### src/rtl/fp_adder_stage2_if.sv
// Stage-2 adder handshake and data bundle. The master side is the stage-1 driver
// and downstream sink. The slave side is the fp_adder_stage2 datapath.
interface fp_adder_stage2_if #(
  parameter int EXPONENT_WIDTH    = 8,
  parameter int SIGNIFICAND_WIDTH = 23
);
  localparam int SW = SIGNIFICAND_WIDTH + 3;

  logic                      valid_i;
  logic                      stall_i;
  logic [5:0]                operand_align_shift_i;
  logic [SW-1:0]             significand1_i;
  logic [SW-1:0]             significand2_i;
  logic [EXPONENT_WIDTH-1:0] exponent1_i;
  logic [EXPONENT_WIDTH-1:0] exponent2_i;
  logic                      exponent2_larger_i;
  logic                      result_is_inf_i;
  logic                      result_is_nan_i;

  logic                      valid_o;
  logic [SW-1:0]             sum_o;
  logic [EXPONENT_WIDTH-1:0] exponent_o;
  logic                      sticky_o;
  logic                      result_is_inf_o;
  logic                      result_is_nan_o;

  modport master (
    output valid_i, stall_i, operand_align_shift_i, significand1_i, significand2_i,
           exponent1_i, exponent2_i, exponent2_larger_i, result_is_inf_i, result_is_nan_i,
    input  valid_o, sum_o, exponent_o, sticky_o, result_is_inf_o, result_is_nan_o
  );

  modport slave (
    input  valid_i, stall_i, operand_align_shift_i, significand1_i, significand2_i,
           exponent1_i, exponent2_i, exponent2_larger_i, result_is_inf_i, result_is_nan_i,
    output valid_o, sum_o, exponent_o, sticky_o, result_is_inf_o, result_is_nan_o
  );
endinterface

### src/rtl/fp_adder_stage2.sv
// FP adder stage 2: align the smaller significand, add, and register the raw sum,
// exponent, sticky and special flags. stall_i freezes every output register.
module fp_adder_stage2 #(
  parameter int EXPONENT_WIDTH    = 8,
  parameter int SIGNIFICAND_WIDTH = 23
) (
  input logic              clk,
  input logic              reset,
  fp_adder_stage2_if.slave io
);
  localparam int SW = SIGNIFICAND_WIDTH + 3;

  logic [SW-1:0]             aligned2;
  logic [SW-1:0]             lost_mask;
  logic                      sticky;

  logic                      valid_d,  valid_q;
  logic [SW-1:0]             sum_d,    sum_q;
  logic [EXPONENT_WIDTH-1:0] exp_d,    exp_q;
  logic                      sticky_d, sticky_q;
  logic                      inf_d,    inf_q;
  logic                      nan_d,    nan_q;

  // Saturated shifts keep only sign fill, and every input bit counts as lost.
  always_comb begin
    aligned2  = '0;
    lost_mask = '0;
    sticky    = 1'b0;
    if (32'(io.operand_align_shift_i) >= SW) begin
      aligned2 = {SW{io.significand2_i[SW-1]}};
      sticky   = |io.significand2_i;
    end else begin
      aligned2  = SW'($signed(io.significand2_i) >>> io.operand_align_shift_i);
      lost_mask = ~({SW{1'b1}} << io.operand_align_shift_i);
      sticky    = |(io.significand2_i & lost_mask);
    end
  end

  always_comb begin
    valid_d  = valid_q;
    sum_d    = sum_q;
    exp_d    = exp_q;
    sticky_d = sticky_q;
    inf_d    = inf_q;
    nan_d    = nan_q;
    if (!io.stall_i) begin
      valid_d  = io.valid_i;
      sum_d    = io.significand1_i + aligned2;
      exp_d    = io.exponent2_larger_i ? io.exponent2_i : io.exponent1_i;
      sticky_d = sticky;
      inf_d    = io.result_is_inf_i;
      nan_d    = io.result_is_nan_i;
    end
  end

  always_ff @(posedge clk or posedge reset) begin
    if (reset) begin
      valid_q  <= 1'b0;
      sum_q    <= '0;
      exp_q    <= '0;
      sticky_q <= 1'b0;
      inf_q    <= 1'b0;
      nan_q    <= 1'b0;
    end else begin
      valid_q  <= valid_d;
      sum_q    <= sum_d;
      exp_q    <= exp_d;
      sticky_q <= sticky_d;
      inf_q    <= inf_d;
      nan_q    <= nan_d;
    end
  end

  assign io.valid_o         = valid_q;
  assign io.sum_o           = sum_q;
  assign io.exponent_o      = exp_q;
  assign io.sticky_o        = sticky_q;
  assign io.result_is_inf_o = inf_q;
  assign io.result_is_nan_o = nan_q;
endmodule

### src/flat_wrapper.sv
// flat-port wrapper written by rule: the top's interface ports become plain ports
module fp_adder_stage2_flat 
#(
  parameter int EXPONENT_WIDTH    = 8,
  parameter int SIGNIFICAND_WIDTH = 23
)
  (clk, reset, io_valid_i, io_stall_i, io_operand_align_shift_i, io_significand1_i, io_significand2_i, io_exponent1_i, io_exponent2_i, io_exponent2_larger_i, io_result_is_inf_i, io_result_is_nan_i, io_valid_o, io_sum_o, io_exponent_o, io_sticky_o, io_result_is_inf_o, io_result_is_nan_o);
  fp_adder_stage2_if #(.EXPONENT_WIDTH(EXPONENT_WIDTH), .SIGNIFICAND_WIDTH(SIGNIFICAND_WIDTH)) io_i ();
  input logic clk;
  input logic reset;
  input wire logic [$bits(io_i.valid_i)-1:0] io_valid_i;
  input wire logic [$bits(io_i.stall_i)-1:0] io_stall_i;
  input wire logic [$bits(io_i.operand_align_shift_i)-1:0] io_operand_align_shift_i;
  input wire logic [$bits(io_i.significand1_i)-1:0] io_significand1_i;
  input wire logic [$bits(io_i.significand2_i)-1:0] io_significand2_i;
  input wire logic [$bits(io_i.exponent1_i)-1:0] io_exponent1_i;
  input wire logic [$bits(io_i.exponent2_i)-1:0] io_exponent2_i;
  input wire logic [$bits(io_i.exponent2_larger_i)-1:0] io_exponent2_larger_i;
  input wire logic [$bits(io_i.result_is_inf_i)-1:0] io_result_is_inf_i;
  input wire logic [$bits(io_i.result_is_nan_i)-1:0] io_result_is_nan_i;
  output wire logic [$bits(io_i.valid_o)-1:0] io_valid_o;
  output wire logic [$bits(io_i.sum_o)-1:0] io_sum_o;
  output wire logic [$bits(io_i.exponent_o)-1:0] io_exponent_o;
  output wire logic [$bits(io_i.sticky_o)-1:0] io_sticky_o;
  output wire logic [$bits(io_i.result_is_inf_o)-1:0] io_result_is_inf_o;
  output wire logic [$bits(io_i.result_is_nan_o)-1:0] io_result_is_nan_o;
  assign io_i.valid_i = io_valid_i;
  assign io_i.stall_i = io_stall_i;
  assign io_i.operand_align_shift_i = io_operand_align_shift_i;
  assign io_i.significand1_i = io_significand1_i;
  assign io_i.significand2_i = io_significand2_i;
  assign io_i.exponent1_i = io_exponent1_i;
  assign io_i.exponent2_i = io_exponent2_i;
  assign io_i.exponent2_larger_i = io_exponent2_larger_i;
  assign io_i.result_is_inf_i = io_result_is_inf_i;
  assign io_i.result_is_nan_i = io_result_is_nan_i;
  assign io_valid_o = io_i.valid_o;
  assign io_sum_o = io_i.sum_o;
  assign io_exponent_o = io_i.exponent_o;
  assign io_sticky_o = io_i.sticky_o;
  assign io_result_is_inf_o = io_i.result_is_inf_o;
  assign io_result_is_nan_o = io_i.result_is_nan_o;
  fp_adder_stage2 #(.EXPONENT_WIDTH(EXPONENT_WIDTH), .SIGNIFICAND_WIDTH(SIGNIFICAND_WIDTH)) u_core (.clk(clk), .reset(reset), .io(io_i));
endmodule
### config.mk
export PLATFORM = asap7
export DESIGN_NAME = fp_adder_stage2_flat
export DESIGN_NICKNAME = d
export VERILOG_FILES = /design/src/rtl/fp_adder_stage2_if.sv /design/src/rtl/fp_adder_stage2.sv /design/src/flat_wrapper.sv
export SDC_FILE = /design/constraint.sdc
export NUM_CORES = 1
export LEC_CHECK = 0
export BUFFER_PORTS_ARGS = -buffer_cell BUFx2_ASAP7_75t_R
export CELL_PAD_IN_SITES_DETAIL_PLACEMENT = 0
export CELL_PAD_IN_SITES_GLOBAL_PLACEMENT = 2
export CORE_ASPECT_RATIO = 2
export CORE_MARGIN = 1
export CORE_UTILIZATION = 39
export CORNER = TC
export CTS_CLUSTER_SIZE = 12
export DETAILED_ROUTE_END_ITERATION = 6
export PLACE_DENSITY_LB_ADDON = 0.1
export SLEW_MARGIN = 10
export SYNTH_ARGS = -nofsm -noshare
export SYNTH_HDL_FRONTEND = slang
export SYNTH_SLANG_ARGS = --single-unit
### constraint.sdc
# times in ps, capacitances in fF
create_clock -name clk -period 1110 [get_ports clk]
set_input_delay 166.5 -clock clk [delete_from_list [all_inputs] [get_ports clk]]
set_output_delay 166.5 -clock clk [all_outputs]
set_load 10 [all_outputs]
### asap7_excerpts/config.mk
# From asap7/config.mk (excerpt)
# The design's config.mk overrides what is set with ?=.
export DONT_USE_CELLS          = *x1p*_ASAP7* *xp*_ASAP7*
export DONT_USE_CELLS          += SDF* ICG*
export MIN_ROUTING_LAYER       ?= M2
export MIN_CLK_ROUTING_LAYER   ?= M4
export MAX_ROUTING_LAYER       ?= M7
### asap7_excerpts/tech.lef
# From asap7/lef/asap7_tech_1x_201209.lef (excerpt)
LAYER M2
  TYPE ROUTING ;
  DIRECTION HORIZONTAL ;
  WIDTH 0.018 ;
  PITCH 0.045 0.036 ;
END M2
LAYER M3
  TYPE ROUTING ;
  DIRECTION VERTICAL ;
  PITCH 0.036 ;
  WIDTH 0.018 ;
END M3
LAYER M4
  TYPE ROUTING ;
  DIRECTION HORIZONTAL ;
  PITCH 0.048 ;
  WIDTH 0.024 ;
END M4
LAYER M5
  TYPE ROUTING ;
  DIRECTION VERTICAL ;
  PITCH 0.048 ;
  WIDTH 0.024 ;
END M5
LAYER M6
  TYPE ROUTING ;
  DIRECTION HORIZONTAL ;
  PITCH 0.064 ;
  WIDTH 0.032 ;
END M6
LAYER M7
  TYPE ROUTING ;
  DIRECTION VERTICAL ;
  PITCH 0.064 ;
  WIDTH 0.032 ;
  TYPE ROUTING ;
  DIRECTION VERTICAL ;
END M7
# From asap7/lef/asap7sc7p5t_28_R_1x_220121a.lef (excerpt)
SITE asap7sc7p5t
  CLASS CORE ;
  SIZE 0.054 BY 0.270 ;
END asap7sc7p5t
### asap7_excerpts/setRC.tcl
# From asap7/setRC.tcl (excerpt)
# Resistance in kohm and capacitance in fF, per um of wire. Final timing uses extracted values instead.
set_layer_rc -layer M2 -resistance 4.62311E-02 -capacitance 1.84542E-01
set_layer_rc -layer M3 -resistance 3.63251E-02 -capacitance 1.53955E-01
set_layer_rc -layer M4 -resistance 2.03083E-02 -capacitance 1.89434E-01
set_layer_rc -layer M5 -resistance 1.93005E-02 -capacitance 1.71593E-01
set_layer_rc -layer M6 -resistance 1.18619E-02 -capacitance 1.76146E-01
set_layer_rc -layer M7 -resistance 1.25311E-02 -capacitance 1.47030E-01
set_wire_rc -signal -resistance 3.23151E-02 -capacitance 1.73323E-01
set_wire_rc -clock -resistance 5.13971E-02 -capacitance 1.44549E-01
### asap7_excerpts/cells.lib
/* Parts of the Liberty data used for synthesis and timing (excerpt, values as in the source).
   Cells: for some kinds of gate, the type with the most total area after synthesis (run 1). Some
   cells of the worst setup path after layout (run 1) are included. Some of that path's arcs have
   their delay table, with only the index points near the path's slews and loads. Where several
   tables fit an arc's edges, the slowest sets its delay; tables that set no delay on this path are
   left out. Further tables are examples, with their first few index points only. All files have the
   units and conditions of the first. Everything else is left out. */
/* asap7/lib/NLDM/asap7sc7p5t_AO_RVT_TT_nldm_211120.lib.gz */
library (asap7sc7p5t_AO_RVT_TT_nldm_211120) {
  delay_model : table_lookup;
  capacitive_load_unit (1,ff);
  leakage_power_unit : "1pW";
  time_unit : "1ps";
  voltage_unit : "1V";
  nom_temperature : 25;
  nom_voltage : 0.7;
  operating_conditions (PVT_0P7V_25C) {
    process : 1;
    temperature : 25;
    voltage : 0.7;
  }
  lu_table_template (delay_template_7x7_x1) {
    variable_1 : input_net_transition;
    variable_2 : total_output_net_capacitance;
  }
  cell (AO21x1_ASAP7_75t_R) {
    area : 0.08748;
    leakage_power () {
      value : 121.333;
    }
    pin (Y) {
      direction : output;
      function : "(A1 * A2) + (B)";
    }
    pin (A1) {
      direction : input;
      capacitance : 0.556025;
    }
    pin (A2) {
      direction : input;
      capacitance : 0.57002;
    }
    pin (B) {
      direction : input;
      capacitance : 0.570737;
    }
  }
  cell (AO31x2_ASAP7_75t_R) {
    area : 0.23328;
    pin (Y) {
      direction : output;
      function : "(A1 * A2 * A3) + (B)";
      timing () {
        related_pin : "A2";
        timing_sense : positive_unate;
        timing_type : combinational;
        cell_fall (delay_template_7x7_x1) {
          index_1 ("20, 40");
          index_2 ("2.88, 5.76, 11.52");
          values ( \
            "26.1493, 31.396, 41.0795", \
            "30.4439, 35.7997, 45.5351" \
          );
        }
      }
    }
    pin (A1) {
      direction : input;
      capacitance : 1.10756;
    }
    pin (A2) {
      direction : input;
      capacitance : 1.03094;
    }
    pin (A3) {
      direction : input;
      capacitance : 1.02065;
    }
    pin (B) {
      direction : input;
      capacitance : 0.911775;
    }
  }
}
/* asap7/lib/NLDM/asap7sc7p5t_INVBUF_RVT_TT_nldm_220122.lib.gz */
library (asap7sc7p5t_INVBUF_RVT_TT_nldm_211120) {
  lu_table_template (delay_template_7x7_x1) {
    variable_1 : input_net_transition;
    variable_2 : total_output_net_capacitance;
  }
  cell (BUFx2_ASAP7_75t_R) {
    area : 0.0729;
    pin (Y) {
      direction : output;
      function : "A";
      timing () {
        related_pin : "A";
        timing_sense : positive_unate;
        timing_type : combinational;
        cell_rise (delay_template_7x7_x1) {
          index_1 ("5, 10");
          index_2 ("11.52, 23.04, 46.08");
          values ( \
            "38.1179, 60.9729, 106.576", \
            "39.8884, 62.7182, 108.327" \
          );
        }
      }
    }
    pin (A) {
      direction : input;
      capacitance : 0.534279;
    }
  }
}
/* asap7/lib/NLDM/asap7sc7p5t_SEQ_RVT_TT_nldm_220123.lib */
library (asap7sc7p5t_SEQ_RVT_TT_nldm_220123) {
  power_lut_template (passive_power_template_7x1) {
    variable_1 : input_transition_time;
  }
  cell (DFFASRHQNx1_ASAP7_75t_R) {
    area : 0.37908;
    leakage_power () {
      value : 288.555;
    }
    pin (QN) {
      direction : output;
      function : "IQN";
    }
    pin (CLK) {
      direction : input;
      capacitance : 0.462899;
      internal_power () {
        when : "(!D * !RESETN * !SETN * !QN)";
        rise_power (passive_power_template_7x1) {
          index_1 ("5, 10, 20");
          values ( \
            "0.267014, 0.264108, 0.259228" \
          );
        }
      }
    }
    pin (D) {
      direction : input;
      capacitance : 0.561679;
    }
    pin (RESETN) {
      direction : input;
      capacitance : 0.73979;
    }
    pin (SETN) {
      direction : input;
      capacitance : 1.07945;
    }
    ff (IQN,IQNN) {
      clear : "!SETN";
      clocked_on : "CLK";
      next_state : "!D";
      preset : "!RESETN";
    }
  }
}
/* asap7/lib/NLDM/asap7sc7p5t_SIMPLE_RVT_TT_nldm_211120.lib.gz */
library (asap7sc7p5t_SIMPLE_RVT_TT_nldm_211120) {
  lu_table_template (delay_template_7x7_x1) {
    variable_1 : input_net_transition;
    variable_2 : total_output_net_capacitance;
  }
  cell (AND2x2_ASAP7_75t_R) {
    area : 0.08748;
    leakage_power () {
      value : 149.786;
    }
    pin (Y) {
      direction : output;
      function : "(A * B)";
      timing () {
        related_pin : "B";
        timing_sense : positive_unate;
        timing_type : combinational;
        cell_fall (delay_template_7x7_x1) {
          index_1 ("40, 80, 160");
          index_2 ("5.76, 11.52");
          values ( \
            "39.3245, 49.0644", \
            "48.9381, 58.8166", \
            "62.5248, 72.6568" \
          );
        }
      }
    }
    pin (A) {
      direction : input;
      capacitance : 0.483326;
    }
    pin (B) {
      direction : input;
      capacitance : 0.526322;
    }
  }
  cell (FAx1_ASAP7_75t_R) {
    area : 0.20412;
    pin (CON) {
      direction : output;
      function : "(!A * !B) + (!A * !CI) + (!B * !CI)";
      timing () {
        related_pin : "CI";
        timing_sense : negative_unate;
        timing_type : combinational;
        when : "(!A * B)";
        cell_rise (delay_template_7x7_x1) {
          index_1 ("40, 80");
          index_2 ("1.44, 2.88");
          values ( \
            "35.5839, 47.0042", \
            "46.6601, 60.2238" \
          );
        }
      }
    }
    pin (SN) {
      direction : output;
      function : "(A * B * !CI) + (A * !B * CI) + (!A * B * CI) + (!A * !B * !CI)";
    }
    pin (A) {
      direction : input;
      capacitance : 1.82696;
    }
    pin (B) {
      direction : input;
      capacitance : 1.99671;
    }
    pin (CI) {
      direction : input;
      capacitance : 1.49446;
    }
  }
  cell (NAND2x1_ASAP7_75t_R) {
    area : 0.08748;
    pin (Y) {
      direction : output;
      function : "(!A) + (!B)";
      timing () {
        related_pin : "B";
        timing_sense : negative_unate;
        timing_type : combinational;
        cell_rise (delay_template_7x7_x1) {
          index_1 ("10, 20");
          index_2 ("0.72, 1.44");
          values ( \
            "10.162, 13.1686", \
            "13.3084, 16.7799" \
          );
        }
      }
    }
    pin (A) {
      direction : input;
      capacitance : 0.990183;
    }
    pin (B) {
      direction : input;
      capacitance : 0.990331;
    }
  }
  cell (OR4x1_ASAP7_75t_R) {
    area : 0.10206;
    pin (Y) {
      direction : output;
      function : "(A) + (B) + (C) + (D)";
      timing () {
        related_pin : "A";
        timing_sense : positive_unate;
        timing_type : combinational;
        cell_fall (delay_template_7x7_x1) {
          index_1 ("10, 20");
          index_2 ("1.44, 2.88");
          values ( \
            "36.6141, 43.2247", \
            "38.9533, 45.5377" \
          );
        }
      }
    }
    pin (A) {
      direction : input;
      capacitance : 0.596175;
    }
    pin (B) {
      direction : input;
      capacitance : 0.551855;
    }
    pin (C) {
      direction : input;
      capacitance : 0.547777;
    }
    pin (D) {
      direction : input;
      capacitance : 0.567232;
    }
  }
}
Cells and area after synthesis (run 1), for the excerpt's cell types
{ "synth_cell_usage": {"columns": ["lib_cell", "n", "total_area_um2"], "rows": [
  ["DFFASRHQNx1", 38, 14.405],
  ["AO21x1", 97, 8.486],
  ["AND2x2", 85, 7.436],
  ["NAND2x1", 42, 3.674],
  ["BUFx2", 27, 1.968],
  ["OR4x1", 16, 1.633],
  ["AO31x2", 4, 0.933],
  ["FAx1", 1, 0.204],
  ["types not in the excerpt (41)", 478, 52.211],
  ["total", 788, 90.950]
]} }

Slew, load and delay along the final worst setup path (run 1)
Loads are pin plus wire capacitance. Wire resistance can move a delay away from a plain table lookup.
{ "layout_launch": {"kind": "input to register", "port_arrival_ps": 166.5} }
{ "layout_arcs": {"columns": ["lib_cell", "pins", "edge_in_out", "wire_delay_in_ps", "in_slew_ps", "load_cap_fF", "cell_delay_ps", "t_out_ps"], "rows": [
  ["BUFx2", "A->Y", "rise->rise", 0.0, 0.2, 26.22, 61.9, 228.5],
  ["INVx1", "A->Y", "rise->fall", 8.8, 130.0, 9.44, 73.2, 310.5],
  ["AND2x2", "B->Y", "fall->fall", 1.0, 96.0, 10.37, 59.0, 370.5],
  ["AO22x1", "B2->Y", "fall->fall", 0.7, 44.0, 2.91, 44.2, 415.4],
  ["OAI21x1", "A1->Y", "fall->rise", 0.2, 27.7, 3.05, 26.8, 442.4],
  ["AOI221x1", "B1->Y", "rise->fall", 0.2, 40.6, 3.13, 38.5, 481.2],
  ["FAx1", "CI->CON", "fall->rise", 0.5, 53.3, 1.70, 41.4, 523.1],
  ["INVx1", "A->Y", "rise->fall", 0.1, 55.9, 1.24, 18.7, 541.8],
  ["MAJx2", "B->Y", "fall->fall", 0.1, 20.9, 1.05, 32.2, 574.1],
  ["MAJx2", "C->Y", "fall->fall", 0.1, 11.2, 2.97, 32.7, 606.9],
  ["OR4x1", "A->Y", "fall->fall", 0.2, 19.1, 2.64, 44.0, 651.1],
  ["AO31x2", "A2->Y", "fall->fall", 0.6, 28.1, 3.75, 29.1, 680.9],
  ["AO21x1", "A1->Y", "fall->fall", 0.5, 18.1, 1.68, 27.7, 709.1],
  ["NAND2x1", "B->Y", "fall->rise", 0.1, 16.6, 0.61, 11.7, 720.9],
  ["AO221x1", "B1->Y", "rise->rise", 0.0, 20.0, 0.63, 27.2, 748.1]
]} }
{ "layout_path_end": {"arrival_time_ps": 748.1, "t_required_ps": 1139.3, "setup_slack_ps": 391.2} }

==> out/results.tsv, run 1 <==
stage	metric	value	unit
status	outcome	finished clean	
die	dieArea	302.0	µm²
die	ios	119	
synthesis	yosysWarnings	1	
detailed_routing	dr.pass1.iters	4	
grt	grt_max_degree	48	
die	die_y	23.60	µm
place	io_buffers	118	
finish	nNetsFinal	992	
clocking	cts_resized	0	
synthesis	synth-simple-area-share	25.94	%
worst_setup_path	reg2reg_depth	2	
timing	hold_ws	68.95	ps
timing	report.final.slew_viol_count	0	
place	placed_cells	1061	
clocking	cts_hold_buf	0	
synthesis	yosys.area.top_type	DFFASRHQNx1	
timing	rsz0062_at_grt	no	
detailed_routing	routed_wl	2728	µm
worst_setup_path	r2r_end	u_core.io.sum_o[24]	
grt	grt_util_all_layers	10.79	%
pwr	peakVddDrop	1.461	mV
synthesis	synthFlopType	DFFASRHQNx1	
die	die_x	12.80	µm
clocking	clk_pin_slew	15	ps
finish	layout.cells.non_filler	1069	
synthesis	synthCells	788	
place	place_area	102.2	µm²
hold_path	min-delay-start	u_core.io.sum_o[21]	
worst_setup_path	worstPathMaxFanout	32	
synthesis	synthAdderAreaFrac	3.543	%
detailed_routing	drt_iter0_drc	149	
place	dpl.hpwl	2322	µm
worst_setup_path	required	1139	ps
detailed_routing	ant_nets	0	
run	cap_violations	0	
synthesis	synth_xor_area_share	7.310	%
clocking	cts.sinks	38	
synthesis	synth_area	90.95	µm²
clocking	root_buffer	BUFx8	
worst_setup_path	worstPathArrival	748	ps
synthesis	ys_seq_area_share	15.84	%
synthesis	synth_top_cell_area_share	15.84	%
finish	fin_area	103.5	µm²
place	gp_congestion	0.5690	
detailed_routing	wire_per_inst	2.552	µm
die	rows	79	
hold_path	hold_depth	3	
synthesis	synth-compound-area-share	38.57	%
timing	fin_crit_sh	64.76	%
worst_setup_path	regToRegSetupSlack	978	ps
synthesis	synth.area.top_cells	DFFASRHQNx1 (16%), AO21x1 (9.3%), AND2x2 (8.2%)	
hold_path	hold_end	u_core.io.sum_o[21]	
timing	setup_viol	0	
clocking	cts_setup_buffers	0	
pwr	leakage	71.40	nW
worst_setup_path	setup.worst_path.class	in2reg	
grt	grt_pass1_vias	7332	
grt	grt-ovfl-total	0	
synthesis	synthArstFlopShare	100.0	%
finish	area_delta_synth_final	13.82	%
timing	relSlewSlack	35.87	%
timing	period_needed	718.8	ps
timing	finalClockSkew	0	ps
clocking	clock_path_buffers	2	
worst_setup_path	crit_path_start_kind	input port	
timing	fmax	1391	MHz
finish	layout-drive-gt1-share	44.24	%
clocking	tritoncts	built	
synthesis	avgSynthCellArea	0.1154	µm²
pwr	pwr_density_cell	2340	mW/mm²
synthesis	synth-seq-cells	38	
detailed_routing	routed_via_density	7.150	
synthesis	synth_comb_area_leader	compound AO/OA/AOI/OAI gates	
grt	grt_pass1_wl	4076	µm
timing	tns	0	ps
clocking	cts_max_level	2	
clocking	insertion_delay	48	ps
die	initial_core_util	39.68	%
finish	antenna_cells	0	
worst_setup_path	r2r-start	u_core.io.sum_o[24]	
detailed_routing	drc_errors	0	
timing	hold_violations	0	
synthesis	ys_types	49	
pwr	finalPower	0.2423	mW
clocking	cts_buffers	5	
timing	tightest_slew	205.2	ps
die	fp.coreArea	229.2	µm²
hold_path	hp-class	reg2reg	
worst_setup_path	end_kind	flip-flop	
detailed_routing	vias	7643	
[flip-flops by register name (all words and copies together) (netlist names)]
name / flops
u_core.io.sum_o: 26
u_core.io.exponent_o: 8
u_core.io.result_is_inf_o: 1
u_core.io.result_is_nan_o: 1
u_core.io.sticky_o: 1
u_core.io.valid_o: 1
[synthesized netlist by cell type (13+ instances only)]
cell,instances
NOR2x1,21
NAND2x1,42
BUFx2,27
INVx1,92
OR4x1,16
OA211x2,30
OR3x1,33
AO21x1,97
AND3x1,20
AO22x1,17
AOI21x1,17
XNOR2x2,24
OAI21x1,13
DFFASRHQNx1,38
MAJx2,23
OR2x2,18
OA21x2,46
AND2x2,85
[worst max path at each step]
stage	startpoint	endpoint	slack, ps	cells after the start
detailed placement	io_operand_align_shift_i[2]	u_core.io.sum_o[18]	343	15
global route	io_operand_align_shift_i[2]	u_core.io.sum_o[24]	377	15
CTS	io_operand_align_shift_i[2]	u_core.io.sum_o[24]	399	15
finish	io_operand_align_shift_i[2]	u_core.io.sum_o[18]	391	15
floorplan	io_operand_align_shift_i[0]	u_core.io.sum_o[18]	495	16
global placement	io_operand_align_shift_i[1]	u_core.io.sum_o[18]	349	15
[metrics by stage]
step                utilization, %  setup WS [ps]
floorplan                        -          494.5
global route                 45.16          376.8
global placement             44.58          348.5
finish                       45.16          391.2
CTS                          45.16          398.5
detailed placement           44.58          343.0
[placed cells by master (no fill, tap or decap), types with 6 or more instances in the layout]
master	instances
NAND2x1	42
AOI221x1	10
AO22x1	17
AO32x1	6
INVx1	92
MAJx2	23
OAI21x1	13
AND3x1	20
DFFASRHQNx1	38
AO21x1	97
AOI21x1	17
XNOR2x2	24
XOR2x2	12
AOI211x1	9
NOR2x1	21
OR2x2	18
OR3x1	33
AO221x1	12
AND2x2	85
OA31x2	8
TIEHIx1	38
OA211x2	30
OR4x1	16
BUFx8	6
BUFx2	118
OA21x2	46
[metal layers]
metal  part of all wire [%]  routed length [µm]  global-route usage, %
M3                       59                1608                  27.00
M7                        0                   0                      0
M5                      5.9                 160                  4.737
M6                        0                   0                      0
M4                      4.8                 132                  1.371
M2                       30                 827                  18.11
[cells by family (layout without fill, tap and decap cells)]
group,after synthesis,in the layout
AOI/OAI and AO/OA,292,292
and+or+nand+nor,256,256
buffers and inverters,136,222
xor gates and xnor gates,41,41
DFF,38,38
adders and majority gates,24,24
other,1,38
[report_power, final]
| group | internal, mW | switching, mW | leakage, nW |
|---|---|---|---|
| Sequential | 0.0450 | 0.00252 | 6.63 |
| Combinational | 0.0636 | 0.0943 | 62.9 |
| Clock | 0.0225 | 0.0141 | 1.84 |
| Total | 0.131 | 0.111 | 71.4 |
[area by class of cell]
cell class	count	area [µm²]
clock buffer	7	1.254
clock inverter	1	0.08748
fill	1333	125.7
inverter	93	4.097
multi-input combinational	613	68.54
sequential	38	14.41
tap	158	4.607
tie	38	1.662
timing repair buffer	121	8.865
[critical path, cell delays in order]
cell and delay [ps]:
BUFx2 62, INVx1 73, AND2x2 59, AO22x1 44, OAI21x1 27, AOI221x1 38
FAx1 41, INVx1 19, MAJx2 32, MAJx2 33, OR4x1 44, AO31x2 29
AO21x1 28, NAND2x1 12, AO221x1 27
(Power assumes the default switching activity.)
==> run 2: changes to the inputs <==
--- a/config.mk
+++ b/config.mk
@@ -10,7 +10,7 @@
 export CELL_PAD_IN_SITES_GLOBAL_PLACEMENT = 2
 export CORE_ASPECT_RATIO = 2
 export CORE_MARGIN = 1
-export CORE_UTILIZATION = 39
+export CORE_UTILIZATION = 33
 export CORNER = TC
 export CTS_CLUSTER_SIZE = 12
 export DETAILED_ROUTE_END_ITERATION = 6
==> constraint.sdc (replaced) <==
# times in ps, capacitances in fF
create_clock -name clk -period 640 [get_ports clk]
set_input_delay 96 -clock clk [delete_from_list [all_inputs] [get_ports clk]]
set_output_delay 96 -clock clk [all_outputs]
set_load 10 [all_outputs]
==> run 2 against run 1 <==
Net effect: non-clock buffer count up 20; global-route usage down 0.88 points; via count increased by 3.1%; critical path type unchanged; first-iteration DRC count rose by 8.7%; clock power is 52% higher; critical path depth grew 1; die area rose by 16%; combinational power grew 76%; clock-buffer cell count down 2; final area up 2.3%; register-to-register slack worse by 470 ps.
==> out/results.tsv, run 2 (same netlist as run 1, synthesis figures left out) <==
stage	metric	value	unit	change
status	outcome	finished clean		
worst_setup_path	crit_path_start_kind	input port		
pwr	leakage	74.07	nW	+3.7%
timing	setup_viol	0		unchanged
timing	relSlewSlack	60.24	%	+24 points
pwr	p_int	0.2200	mW	+68%
detailed_routing	ant_nets	0		unchanged
worst_setup_path	critPathLaunch	io_operand_align_shift_i[0]		
worst_setup_path	r2r-start	u_core.io.sum_o[23]		
clocking	cts_resized	0		unchanged
grt	grt_pass1_wl	4261	µm	+4.5%
clocking	tritoncts	built		
place	gp_congestion	0.5931		+4.2%
pwr	combPwrFrac	66.8	%	+1.6 points
timing	fin_crit_sh	88.12	%	
place	place_ws	31.48	ps	-311.6 ps
clocking	cts_buffers	5		unchanged
detailed_routing	routed_wl	2910	µm	+6.7%
die	die_x	13.74	µm	+7.3%
timing	fmax	1773	MHz	
detailed_routing	routed_via_density	7.144		about the same
detailed_routing	drt_iter0_drc	162		+8.7%
clocking	insertion_delay	48	ps	about the same
worst_setup_path	end_kind	flip-flop		
worst_setup_path	cp_top_family	compound AO/OA/AOI/OAI gates		
finish	nNetsFinal	1012		+2.0%
finish	area_delta_synth_final	16.40	%	
timing	report.final.slew_viol_count	0		unchanged
timing	rsz0062_at_grt	no		
worst_setup_path	endpoint	u_core.io.sum_o[18]		
finish	layout_commonest_cell	BUFx2		
die	rows	86		+8.9%
die	fp.coreArea	270.8	µm²	+18%
worst_setup_path	cp_slowest_cell	OA221x2		
timing	hold_violations	0		unchanged
pwr	peakVddDrop	1.295	mV	-11%
worst_setup_path	r2r_end	u_core.io.sum_o[23]		
worst_setup_path	cp_num_buf_inv	3		unchanged
finish	antenna_cells	0		unchanged
detailed_routing	dr.pass1.iters	3		-1
finish	largest_reg_flops	26		unchanged
grt	grt-ovfl-total	0		unchanged
die	die_y	25.48	µm	+8.0%
pwr	seqPwrFrac	19.8	%	+0.2 points
finish	final_cell_mix	BUFx2 (118), AO21x1 (97), INVx1 (92)		
finish	layout.cells.non_filler	1103		+3.2%
timing	timing.final.ws_setup	76.03	ps	-315.2 ps
clocking	cts.sinks	38		unchanged
finish	multi_input_area	68.54	µm²	unchanged
finish	fillers	1500		+13%
grt	grt_util_all_layers	9.906	%	-0.88 points
clocking	cts_setup_buffers	0		unchanged
detailed_routing	drc_errors	0		unchanged
pwr	pwr_density_cell	3933	mW/mm²	+68%
place	dpl.hpwl	2512	µm	+8.2%
grt	grt_pass1_vias	7550		+3.0%
timing	tightest_slew	127.2	ps	-77.99 ps
worst_setup_path	reg2reg_depth	2		unchanged
worst_setup_path	worstPathMaxFanout	50		+56%
die	initial_core_util	33.58	%	-6.1 points
die	ios	119		unchanged
clocking	clock_path_buffers	2		unchanged
finish	register_area	14.41	µm²	unchanged
die	dieArea	350.0	µm²	+16%
timing	tns	0	ps	unchanged
pwr	switching_share	47.13	%	+1.3 points
worst_setup_path	regToRegSetupSlack	511	ps	-467 ps
finish	layout-drive-gt1-share	45.44	%	+1.2 points
pwr	power.share.clock	13.4	%	-1.7 points
pwr	finalPower	0.4163	mW	+72%
place	placed_cells	1095		+3.2%
clocking	clk_pin_slew	16	ps	about the same
run	cap_violations	0		unchanged
grt	grt_max_degree	51		+6.3%
pwr	switchingPower	0.1962	mW	+77%
place	io_buffers	118		unchanged
worst_setup_path	cp.depth	16		+1
worst_setup_path	required	670	ps	-470 ps
worst_setup_path	max_stage_delay	52	ps	-21 ps
timing	period_needed	564.0	ps	
clocking	cts_hold_buf	0		unchanged
worst_setup_path	worstPathArrival	594	ps	-154 ps
worst_setup_path	setup.worst_path.class	in2reg		
clocking	cts_max_level	2		unchanged
hold_path	hp-class	in2reg		
detailed_routing	wire_per_inst	2.638	µm	+3.4%
clocking	root_buffer	BUFx8		
timing	finalClockSkew	0	ps	unchanged
worst_setup_path	crit_chain	BUFx2 > BUFx10 > NAND2x1 > OA211x2 > NOR2x1 > AOI221x1 > OA221x2 > FAx1 > INVx1 > MAJx2 > MAJx2 > OR4x1 > AO31x2 > AO21x1 > NAND2x1 > AO221x1		
detailed_routing	vias	7880		+3.1%
[run 2: changes by cell type in the layout (fill, tap and decap cells not counted)]
cell    delta
INVx5      +1
BUFx3     +14
INVx3      +2
INVx4      -1
BUFx6f     +5
BUFx8      -1
[run 2: area by class of cell]
cell class	instances	share of cell area [%]
clock buffers	5	0.8263
clock inverters	3	0.2341
inverters	93	3.870
multi-input cells	613	64.74
flip-flops and latches	38	13.61
well taps	172	4.738
tie cells	38	1.570
repair buffers	141	10.41
[run 2: metal layers]
| metal | wire length [µm] | vias to the layer above | track usage, % |
|---|---|---|---|
| M1 | - | 3062 | - |
| M2 | 895 | 4388 | 16.33 |
| M3 | 1678 | 349 | 24.74 |
| M4 | 135 | 81 | 1.341 |
| M5 | 200 | 0 | 4.932 |
| M6 | 0 | 0 | 0 |
| M7 | 0 | - | 0 |
[run 2: power groups by stage]
stage          combinational [mW]  sequential, mW  clock [mW]
2_1_floorplan               0.229          0.0835           0
3_3_place_gp                0.278          0.0839           0
3_5_place_dp                0.279          0.0840           0
4_1_cts                     0.280          0.0825      0.0576
5_1_grt                     0.290          0.0831      0.0596
6_report                    0.278          0.0824      0.0559
[run 2: metrics by stage]
step                area (µm²)  hold slack [ps]  utilization [%]
floorplan                92.57            65.27                -
global placement         104.7            68.76            38.67
detailed placement       104.7            69.18            38.67
CTS                      105.9            64.36            39.09
global route             105.9            64.67            39.09
finish                   105.9            66.74            39.09
[run 2: how the worst min path moves through the flow]
stage,from,to,slack (ps),cells past startpoint
detailed placement,u_core.io.sum_o[24],u_core.io.sum_o[24],69,2
finish,io_result_is_inf_i,u_core.io.result_is_inf_o,67,2
global placement,u_core.io.sum_o[24],u_core.io.sum_o[24],69,2
CTS,io_result_is_inf_i,u_core.io.result_is_inf_o,64,2
floorplan,u_core.io.sum_o[24],u_core.io.sum_o[24],65,2
global route,io_valid_i,u_core.io.valid_o,65,2
